## src/rtl/barrel_shift_sequencer.sv

```systemverilog
// ============================================================================
//  Module      : barrel_shift_sequencer
//  Description : Two-requester logical-left shifter. One 8-bit barrel stage is
//                shared, and large shift amounts are applied over several passes.
//  Revision    : 1.0 - initial release
// ============================================================================
`default_nettype none

module barrel_shift_sequencer #(
  parameter int PASS_MAX = 7
) (
  input  logic       clk,
  input  logic       rst,
  input  logic       req0_valid,
  input  logic [7:0] req0_data,
  input  logic [3:0] req0_amt,
  output logic       req0_ready,
  input  logic       req1_valid,
  input  logic [7:0] req1_data,
  input  logic [3:0] req1_amt,
  output logic       req1_ready,
  output logic       res_valid,
  output logic [7:0] res_data,
  output logic       res_id,
  input  logic       res_ready,
  output logic       busy
);

  localparam logic [1:0] c_idle  = 2'd0;
  localparam logic [1:0] c_shift = 2'd1;
  localparam logic [1:0] c_done  = 2'd2;

  localparam logic [3:0] c_pass_max = 4'(PASS_MAX);

  logic [1:0] r_state;
  logic       r_ptr;
  logic [7:0] r_work;
  logic [3:0] r_rem;
  logic       r_id;

  logic       w_idle;
  logic       w_grant0;
  logic       w_grant1;
  logic [7:0] w_acc_data;
  logic [3:0] w_acc_amt;
  logic [2:0] w_step;
  logic [3:0] w_rem_next;
  logic [7:0] w_s1;
  logic [7:0] w_s2;
  logic [7:0] w_s3;

  assign w_idle = (r_state == c_idle);

  // The pointer-favoured requester wins; the other wins only when it is alone.
  assign w_grant0 = w_idle & req0_valid & (~r_ptr | ~req1_valid);
  assign w_grant1 = w_idle & req1_valid & ( r_ptr | ~req0_valid);

  assign w_acc_data = w_grant1 ? req1_data : req0_data;
  assign w_acc_amt  = w_grant1 ? req1_amt  : req0_amt;

  assign w_step     = (r_rem > c_pass_max) ? c_pass_max[2:0] : r_rem[2:0];
  assign w_rem_next = r_rem - {1'b0, w_step};

  // Three-level log shifter, zero fill.
  assign w_s1 = w_step[0] ? {r_work[6:0], 1'b0}  : r_work;
  assign w_s2 = w_step[1] ? {w_s1[5:0], 2'b00}   : w_s1;
  assign w_s3 = w_step[2] ? {w_s2[3:0], 4'b0000} : w_s2;

  always_ff @(posedge clk or posedge rst) begin
    if (rst) begin
      r_state <= c_idle;
      r_ptr   <= 1'b0;
      r_work  <= 8'h00;
      r_rem   <= 4'd0;
      r_id    <= 1'b0;
    end else begin
      case (r_state)
        c_idle: begin
          if (w_grant0 | w_grant1) begin
            r_work  <= w_acc_data;
            r_rem   <= w_acc_amt;
            r_id    <= w_grant1;
            r_state <= (w_acc_amt == 4'd0) ? c_done : c_shift;
          end
        end
        c_shift: begin
          r_work <= w_s3;
          r_rem  <= w_rem_next;
          if (w_rem_next == 4'd0) begin
            r_state <= c_done;
          end
        end
        c_done: begin
          // Returning to IDLE here means the next accept is one cycle later.
          if (res_ready) begin
            r_state <= c_idle;
            r_ptr   <= ~r_id;
          end
        end
        default: begin
          r_state <= c_idle;
        end
      endcase
    end
  end

  assign req0_ready = w_grant0;
  assign req1_ready = w_grant1;
  assign res_valid  = (r_state == c_done);
  assign res_data   = r_work;
  assign res_id     = r_id;
  assign busy       = ~w_idle;

endmodule

`default_nettype wire

```

## config.mk

```make
export PLATFORM = ihp-sg13g2
export DESIGN_NAME = barrel_shift_sequencer
export DESIGN_NICKNAME = d
export VERILOG_FILES = /design/src/rtl/barrel_shift_sequencer.sv
export SDC_FILE = /design/constraint.sdc
export NUM_CORES = 1
export LEC_CHECK = 0
export ABC_AREA = 1
export BUFFER_PORTS_ARGS = -buffer_cell sg13g2_buf_4
export CAP_MARGIN = 0
export CORE_UTILIZATION = 53
export DETAILED_ROUTE_END_ITERATION = 7
export GPL_TIMING_DRIVEN = 0
export PLACE_DENSITY = 0.78
export SLEW_MARGIN = 0
export SYNTH_ARGS = -nofsm -noshare
export SYNTH_HDL_FRONTEND = slang
export SYNTH_SLANG_ARGS = --single-unit
```

## constraint.sdc

```tcl
create_clock -name clk -period 1.26 [get_ports clk]
set_input_delay 0 -clock clk [delete_from_list [all_inputs] [get_ports clk]]
set_output_delay 0 -clock clk [all_outputs]
set_load 0.01 [all_outputs]
```

==> impl_metrics.ini, run 1 <==
[synth]
yosysUniqueCellTypes = 20
ys_seq_elements = 16
syn_avg_cell_area_um2 = 11.6
synth_seq_area_share_pct = 35.3
yosysWarnings = 1
syn-cell-area_um2 = 2220
syn-num-nets = 220
synthCells = 191

[clocking]
clk_path_buf_depth = 2
ctsHtreeMaxLevel = 2
path_clk_slew_ns = 0.06
clk_latency_ns = 0.19
cts_inserted_buffers = 5
clock-sinks = 16
clk_root_buffer_cell = buf_2
cts_tree = done

[floorplanning]
die_w_um = 99.7
die_area_um2 = 9940
fp.coreArea_um2 = 3890
rows = 16
start_util_pct = 57.0
ios = 42
fp.dieH_um = 99.7
nWellTaps = 0

[placed_design]
hpwl_um = 4580
port-buffer-count = 41
place_congestion = 0.528
dp.cells = 239
dpl_cell_area_um2 = 2860

[route]
ant_nets = 0
drc_errors = 0
wl_per_cell_um = 22.5
num_vias = 1443
drtIter0Drc = 105
dr.pass1.iters = 4
wirelength_um = 5620
viasPerCell = 5.77

[worst_setup_path]
critPathCaptureType = flip-flop
critPathMaxFanout = 8
critical_path_class = reg -> reg
required_ns = 1.31
worstPathArrival_ns = 1.23
cp-start-kind = flip-flop

[global_routing]
grt_first_pass_wirelength_um = 9060
track_usage_pct = 8.47
gr-total-overflow = 0
antenna_found_initial = 0
grt_max_degree = 9
grt_pass1_vias = 1487

[layout]
multi_input_area_um2 = 1250
regArea_um2 = 791
antennaDiodeCount = 0
layout.cells.non_filler = 250
fin_util_pct = 77.0
nFillCells = 178
final_cell_area_um2 = 3000
drive_above_1_share_pct = 29.6
layout.nets = 281
area_delta_synth_final_pct = 35.0

[pwr]
p_leak_nw = 78.9
powerDensity_nw_per_um2 = 996
ir_worst_vdd_mv = 9.37

[sta]
tightestPinTransition_ns = 0.251
setup_violations = 0
maxSlewHeadroom_pct = 90.0
slew_violations = 0
max_freq_mhz = 848
period_needed_ns = 1.18
skew_ns = 0.0180
hold_violations = 0
drv_fanout = 0
fin_crit_sh_pct = 93.6

[job]
maxCapViolations = 0

[hold_path]
hold_class = in -> async

[run_status]
outcome = complete, no violations
## critical path, stage by stage (launching register included)
cell and delay [ns]:
dfrbpq_2 0.22, nor2_2 0.09, inv_1 0.06, nor3_1 0.13, nor2_2 0.14, inv_2 0.06
buf_2 0.10, buf_2 0.12, nor2_1 0.05, a22oi_1 0.08
## worst paths after layout
| kind | from | end | slack (ns) | cells past startpoint |
|---|---|---|---|---|
| worst min-delay path | rst | res_id$_DFFE_PP0P_ | 0.02 | 2 |
| worst max-delay path | r_state[1]$_DFFE_PP0P_ | r_rem[3]$_DFFE_PP0P_ | 0.08 | 9 |
| min in group clk | req1_data[0] | res_data[0]$_DFFE_PP0P_ | 0.07 | 3 |
| worst max register to register | r_state[1]$_DFFE_PP0P_ | r_rem[3]$_DFFE_PP0P_ | 0.08 | 9 |
| max in group asynchronous | rst | r_rem[1]$_DFFE_PP0P_ | 0.65 | 4 |
| worst min register to register | res_id$_DFFE_PP0P_ | r_ptr$_DFFE_PP0P_ | 0.30 | 1 |
## what timing repair did
| item | 4_1_cts | 5_1_grt |
|---|---|---|
| setup buffers | 1 | 4 |
| hold buffers | 1 | 0 |
| hold endpoints to repair | 1 | 0 |
| pin swaps | 1 | 2 |
| endpoints found under the setup margin | 10 | 9 |
| gates resized for setup | 5 | 6 |
## per-layer routing
metal | track usage (%) | vias to the layer above | share of wire [%] | wire [um]
Metal4 | 0.401 | 2 | 4.8 | 272
Metal3 | 13.6 | 57 | 44 | 2480
Metal5 | 0 | - | 0.089 | 5
Metal2 | 20.8 | 639 | 51 | 2850
Metal1 | - | 745 | - | -
## layout make-up
| class | count | share of cell area (%) |
|---|---|---|
| buffer | 4 | 1.33 |
| clock buffer | 5 | 1.51 |
| inverter | 24 | 4.97 |
| multi-input combinational | 147 | 41.7 |
| sequential | 16 | 26.4 |
| timing repair buffer | 54 | 24.0 |
## synth_stat cells
cell	count	area (um^2)
a21o_1	2	25.4
a21oi_1	10	90.7
a22oi_1	5	54.2
buf_1	1	7.26
buf_2	2	18.1
buf_4	1	14.5
dfrbpq_1	16	784
inv_1	20	109
inv_2	3	21.8
inv_8	1	18.1
nand2_1	44	319
nand2_2	8	87.1
nand2b_1	12	109
nand3_1	16	145
nor2_1	26	189
nor2_2	4	43.5
nor2b_1	1	9.07
nor3_1	3	27.2
nor4_1	1	10.9
o21ai_1	15	136
## cells by family (layout without fill, tap and decap cells)
kind of cell	after synthesis	count (layout)	synth area share, %
buffers and inverters	28	87	8.50
flip-flops	16	16	35.3
AO/OA/AOI/OAI	32	32	13.8
AND/OR/NAND/NOR	115	115	42.4
## placed cells by master (no fill, tap or decap), drive strengths merged, types with 2 or more instances in the layout
master  Yosys  layout
dfrbpq     16      16
nand3      16      16
nor3        3       3
o21ai      15      15
a22oi       5       5
inv        24      24
a21o        2       2
a21oi      10      10
nand2      52      52
nor2       30      30
nand2b     12      12
buf         4      62
## through the flow
step                hold slack [ns]  worst slack (ns)  total power, mW  setup TNS, ns
floorplan                    0.0934             0.305             2.11              0
global placement              0.191             0.157             2.62              0
detailed placement            0.207            -0.194             2.71         -0.931
CTS                          0.0221            0.0254             2.92              0
global route                 0.0139          -0.00435             3.21       -0.00435
finish                       0.0218            0.0801             2.99              0
## flip-flops by register name, indices dropped and copies added (netlist names)
register  flops
res_data      8
res_id        1
r_state       2
r_ptr         1
r_rem         4
## power by group
part / switching [mW] / internal (mW) / total, mW
Combinational: 0.897 / 0.667 / 1.56
Sequential: 0.171 / 1.06 / 1.23
Clock: 0.112 / 0.0785 / 0.191
Total: 1.18 / 1.80 / 2.99
No activity file was read; power rests on OpenSTA's default activity.
==> run 2, diff against run 1 <==
--- a/config.mk
+++ b/config.mk
@@ -7,9 +7,8 @@
 export LEC_CHECK = 0
-export ABC_AREA = 1
 export BUFFER_PORTS_ARGS = -buffer_cell sg13g2_buf_4
 export CAP_MARGIN = 0
-export CORE_UTILIZATION = 53
+export CORE_UTILIZATION = 52
 export DETAILED_ROUTE_END_ITERATION = 7
 export GPL_TIMING_DRIVEN = 0
-export PLACE_DENSITY = 0.78
+export PLACE_DENSITY = 0.77
 export SLEW_MARGIN = 0
==> constraint.sdc (replaced) <==
create_clock -name clk -period 1.2 [get_ports clk]
set_input_delay 0.24 -clock clk [delete_from_list [all_inputs] [get_ports clk]]
set_output_delay 0.24 -clock clk [all_outputs]
set_load 0.01 [all_outputs]
==> impl_metrics.ini, run 2 <==
[run_status]
outcome = complete, no violations

[synth]
synth_top_cell_area_share_pct = 36.4
synth.most_common_cell = o21ai_1
synth_area_leader_cell = dfrbpq_1
synthTopCellsByArea = dfrbpq_1, o21ai_1, mux2_2
ys_seq_elements = 16
syn_avg_cell_area_um2 = 15.7
synthCells = 137
synth_seq_area_share_pct = 36.4
yosysUniqueCellTypes = 31
syn-num-nets = 166
yosysWarnings = 1
syn-cell-area_um2 = 2150
synth.top_cells.by_count = o21ai_1, dfrbpq_1, a22oi_1, nand2_1
ys.flop_type = dfrbpq_1

[sta]
period_needed_ns = 1.13
tightestPinTransition_ns = 0.340
setup_violations = 0
hold_violations = 0
maxSlewHeadroom_pct = 86.4
fin_crit_sh_pct = 94.5
drv_fanout = 0
slew_violations = 0
max_freq_mhz = 882
skew_ns = 0.0106

[route]
drc_errors = 0
num_vias = 1255
viasPerCell = 6.47
dr.pass1.iters = 4
wirelength_um = 5320
ant_nets = 0
drtIter0Drc = 81
wl_per_cell_um = 27.4

[placed_design]
port-buffer-count = 41
dp.cells = 184
hpwl_um = 4210
place_congestion = 0.515
dpl_cell_area_um2 = 2790

[global_routing]
gr-total-overflow = 0
grt_max_degree = 9
grt_pass1_vias = 1260
antenna_found_initial = 0
grt_first_pass_wirelength_um = 8320
track_usage_pct = 7.87

[clocking]
clk_latency_ns = 0.18
cts_inserted_buffers = 5
ctsHtreeMaxLevel = 2
clk_path_buf_depth = 2
path_clk_slew_ns = 0.06
clock-sinks = 16
cts_tree = done
clk_root_buffer_cell = buf_2

[layout]
final_cell_area_um2 = 2930
layout_common_cells = buf_4, o21ai_1, a22oi_1, nand2_1, dfrbpq_1
largest_reg_flops = 8
layout.nets = 225
layout.cells.non_filler = 194
drive_above_1_share_pct = 38.1
area_delta_synth_final_pct = 36.0
final_common_cell = buf_4
antennaDiodeCount = 0

[pwr]
pwr-share-clk_pct = 6.5
powerDensity_nw_per_um2 = 1080
p_sw_mw = 1.08
seq_power_share_pct = 40.1
sw_frac_of_total_pct = 34.2
internal_power_mw = 2.08
ir_worst_vdd_mv = 11.8
combPwrFrac_pct = 53.3
p_leak_nw = 85.1

[worst_setup_path]
critPathCaptureType = flip-flop
cp-start-kind = flip-flop
max_stage_delay_ns = 0.20
critical_path_class = reg -> reg
critPathTopFamily = buffers and inverters
worstPathArrival_ns = 1.21
cp_slowest_cell = dfrbpq_2
required_ns = 1.28
cp_common_cell = buf_8
cp.depth = 9
worstPathCellList = nor2_2 -> nand3_1 -> buf_8 -> inv_8 -> buf_16 -> buf_8 -> mux2_1 -> a221oi_1 -> inv_1
critPathBufInv = 5
reg2reg_depth = 9
critPathMaxFanout = 8
reg2reg_slack_ns = 0.07

[floorplanning]
rows = 16
fp.dieH_um = 99.4
start_util_pct = 55.8
die_area_um2 = 9870
nWellTaps = 0
fp.coreArea_um2 = 3860
die_w_um = 99.4
ios = 42

[hold_path]
hold_class = in -> reg
holdPathStages = 3

[job]
maxCapViolations = 0
==> run 2: cell count changes after synthesis, moves of 9 or more <==
| cell | previous run | this run |
|---|---|---|
| nand2_1 | 44 | 12 |
| nand2b_1 | 12 | 3 |
| inv_1 | 20 | 9 |
| nand3_1 | 16 | 4 |
| nor2_1 | 26 | 9 |
==> run 2: power by group through the flow <==
stage	logic [mW]	registers (mW)	clock network [mW]
floorplan	1.02	1.25	0
global placement	1.48	1.28	0
detailed placement	1.55	1.29	0
CTS	1.63	1.26	0.210
global route	1.82	1.30	0.227
finish	1.68	1.27	0.206
==> run 2: tightest hold or removal path, delay by kind of cell <==
kind / cells / cell delay (ns)
AO/OA/AOI/OAI: 1 / 0.05
buffers and inverters: 1 / 0.06
AND/OR/NAND/NOR: 1 / 0.04
==> run 2: logic make-up (layout without fill, tap and decap cells) <==
group,after synthesis,count (layout),synth area share (%)
mux,16,16,15.9
buf+inv,15,72,8.09
compound gates,36,36,17.0
flops,16,16,36.4
simple gates,54,54,22.6
==> run 2: worst paths after layout <==
path / startpoint / endpoint
setup / recovery: r_state[1]$_DFFE_PP0P_ / res_data[3]$_DFFE_PP0P_
hold / removal: res_ready / r_ptr$_DFFE_PP0P_
hold reg to reg: res_data[7]$_DFFE_PP0P_ / res_data[7]$_DFFE_PP0P_
max in group asynchronous: rst / res_id$_DFFE_PP0P_
min in group asynchronous: rst / res_data[0]$_DFFE_PP0P_
setup reg to reg: r_state[1]$_DFFE_PP0P_ / res_data[3]$_DFFE_PP0P_
==> run 2: layout make-up <==
type / instances / area (um^2)
fillers: 167 / 933
inverters: 10 / 67.1
plain buffers: 5 / 116
multi-input cells: 106 / 1200
repair buffers: 52 / 706
clock buffers: 5 / 45.4
flip-flops and latches: 16 / 791
==> run 2: through the flow <==
step	util, %	power, mW	setup slack (ns)	setup TNS [ns]	hold WS (ns)
2_1_floorplan	-	2.27	0.187	0	0.270
3_3_place_gp	71.2	2.76	0.103	0	0.288
3_5_place_dp	72.3	2.84	-0.186	-1.02	0.289
4_1_cts	75.0	3.10	0.00717	0	0.233
5_1_grt	75.8	3.34	-0.0147	-0.0147	0.234
6_report	75.8	3.15	0.0662	0	0.242
==> run 2: routing by layer <==
metal | share of wire, % | wire length [um] | GRT usage, % | up-vias
Metal1 | - | - | - | 627
Metal2 | 55 | 2920 | 20.4 | 569
Metal3 | 40 | 2130 | 11.8 | 59
Metal4 | 5.1 | 270 | 0.356 | 0
Metal5 | 0 | 0 | 0 | -
==> run 2: repair_timing <==
| item | 4_1_cts | 5_1_grt |
|---|---|---|
| hold buffers | 0 | 0 |
| setup buffers | 5 | 0 |
| resized for setup | 6 | 8 |
| pin swaps | 1 | 3 |
| endpoints found under the setup margin | 7 | 14 |
==> run 3, diff against run 2 <==
SETUP_SLACK_MARGIN = 0.15   (was default)
==> impl_metrics.ini, run 3 (same netlist as run 2, synthesis figures left out) <==
[route]
drc_errors = 0
drtIter0Drc = 176
dr.pass1.iters = 4
num_vias = 1450
viasPerCell = 6.68
wirelength_um = 6640
wl_metal2_um = 3160
wl_per_cell_um = 30.6
wl_metal4_um = 874
ant_nets = 0
dr_wl_metal3_um = 2610

[hold_path]
hold_class = in -> reg
holdPathEnd = r_ptr$_DFFE_PP0P_
min_from = res_ready
holdPathStages = 3

[global_routing]
grt_pass1_vias = 1303
grt_busiest_layer = Metal2
track_usage_pct = 8.27
grt_first_pass_wirelength_um = 8630
grt_max_degree = 9
use_metal4_pct = 0.457
grt_util_metal2_pct = 22.0
use_metal3_pct = 12.0
gr-total-overflow = 0
antenna_found_initial = 0

[worst_setup_path]
critPathCaptureType = flip-flop
r2r_start = r_rem[0]$_DFFE_PP0P_
critical_path_class = reg -> reg
worstPathArrival_ns = 1.22
required_ns = 1.28
critPathMaxFanout = 7
worstPathCellList = buf_8 -> buf_16 -> mux2_1 -> a22oi_1 -> buf_1 -> buf_1 -> o21ai_1 -> a21oi_2 -> a21oi_2
cp_slowest_cell = dfrbpq_2
critPathBufInv = 4
reg2reg_slack_ns = 0.05
critPathTopFamily = buffers and inverters
cp-start-kind = flip-flop
reg2reg_depth = 9
max_stage_delay_ns = 0.21
r2r-end = res_data[2]$_DFFE_PP0P_

[placed_design]
place_ws_ns = -0.186
hpwl_um = 4210
port-buffer-count = 41
place_congestion = 0.515

[pwr]
pwr-share-clk_pct = 5.8
powerDensity_nw_per_um2 = 1110
internal_power_mw = 2.33
p_sw_mw = 1.26
seq_power_share_pct = 35.6
p_total_mw = 3.59
p_leak_nw = 75.8
combPwrFrac_pct = 58.5
ir_worst_vdd_mv = 8.53
sw_frac_of_total_pct = 35.2

[clocking]
cts_inserted_buffers = 5
clk_latency_ns = 0.19
ctsHoldBuffers = 0
cts_tree = done
clock-sinks = 16
ctsHtreeMaxLevel = 2
path_clk_slew_ns = 0.06
clk_root_buffer_cell = buf_2
clk_path_buf_depth = 2

[sta]
maxSlewHeadroom_pct = 90.3
slew_violations = 0
tightestPinTransition_ns = 0.244
max_freq_mhz = 872
hold_violations = 0
period_needed_ns = 1.15
skew_ns = 0.0117
worst_slack_ns = 0.0534
drv_fanout = 0
setup_violations = 0
whs_ns = 0.237
fin_crit_sh_pct = 95.6
rsz0062_at_grt = yes

[floorplanning]
rows = 16
fp.dieH_um = 99.4
fp.coreArea_um2 = 3860
nWellTaps = 0
ios = 42
start_util_pct = 55.8
die_w_um = 99.4
die_area_um2 = 9870

[job]
maxCapViolations = 0

[layout]
nFillCells = 125
layout_common_cells = buf_4, buf_1, o21ai_1
area_delta_synth_final_pct = 50.9
regArea_um2 = 793
drive_above_1_share_pct = 40.6
largest_reg_flops = 8
multi_input_area_um2 = 1250
final_common_cell = buf_4
layout.nets = 248
antennaDiodeCount = 0

[run_status]
outcome = complete, no violations
[run 3: worst min-delay path: stages]
cell,delay (ns)
buf_4,0.06
nand2_1,0.04
o21ai_1,0.05
[run 3: area by class of cell]
| cell class | instances | area share [%] |
|---|---|---|
| clock buffer | 5 | 1.40 |
| sequential | 16 | 24.4 |
| multi-input combinational | 106 | 38.4 |
| inverter | 10 | 2.07 |
| buffer | 5 | 3.57 |
| timing repair buffer | 75 | 30.2 |
[run 3: worst max path at each step]
| stage | startpoint | to | slack (ns) | depth (start not counted) |
|---|---|---|---|---|
| after floorplan | r_state[1]$_DFFE_PP0P_ | res_data[3]$_DFFE_PP0P_ | 0.19 | 8 |
| after global placement | req0_valid | res_data[3]$_DFFE_PP0P_ | 0.10 | 9 |
| after CTS | r_ptr$_DFFE_PP0P_ | res_data[3]$_DFFE_PP0P_ | 0.1 | 9 |
| final | r_rem[0]$_DFFE_PP0P_ | res_data[2]$_DFFE_PP0P_ | 0.05 | 9 |
| after global routing | r_ptr$_DFFE_PP0P_ | r_state[0]$_DFFE_PP0P_ | -0.05 | 7 |
| after detailed placement | req0_valid | res_data[3]$_DFFE_PP0P_ | -0.19 | 10 |
[run 3: per-stage QoR]
| stage | instances | cell area (um^2) | setup TNS, ns | utilization [%] |
|---|---|---|---|---|
| floorplan | 137 | 2150 | 0 | - |
| global placement | 178 | 2750 | 0 | 71.2 |
| detailed placement | 184 | 2790 | -1.02 | 72.3 |
| CTS | 208 | 3090 | 0 | 80.1 |
| global route | 217 | 3250 | -0.0493 | 84.2 |
| finish | 217 | 3250 | 0 | 84.2 |
[run 3: power groups by stage]
stage,clock [mW],combinational [mW],sequential (mW)
after detailed placement,0,1.55,1.29
after global routing,0.232,2.25,1.30
after CTS,0.210,1.83,1.26
after floorplan,0,1.02,1.25
final,0.210,2.10,1.28
after global placement,0,1.48,1.28
[run 3: timing repair]
item	CTS	global route
pin swaps	6	12
endpoints found under the setup margin	14	17
setup buffers	19	9
gates resized for setup	22	14
[run 3: per-layer routing]
layer	share of wire, %	vias to the layer above
Metal1	-	671
Metal2	48	652
Metal3	39	127
Metal4	13	0
Metal5	0	-
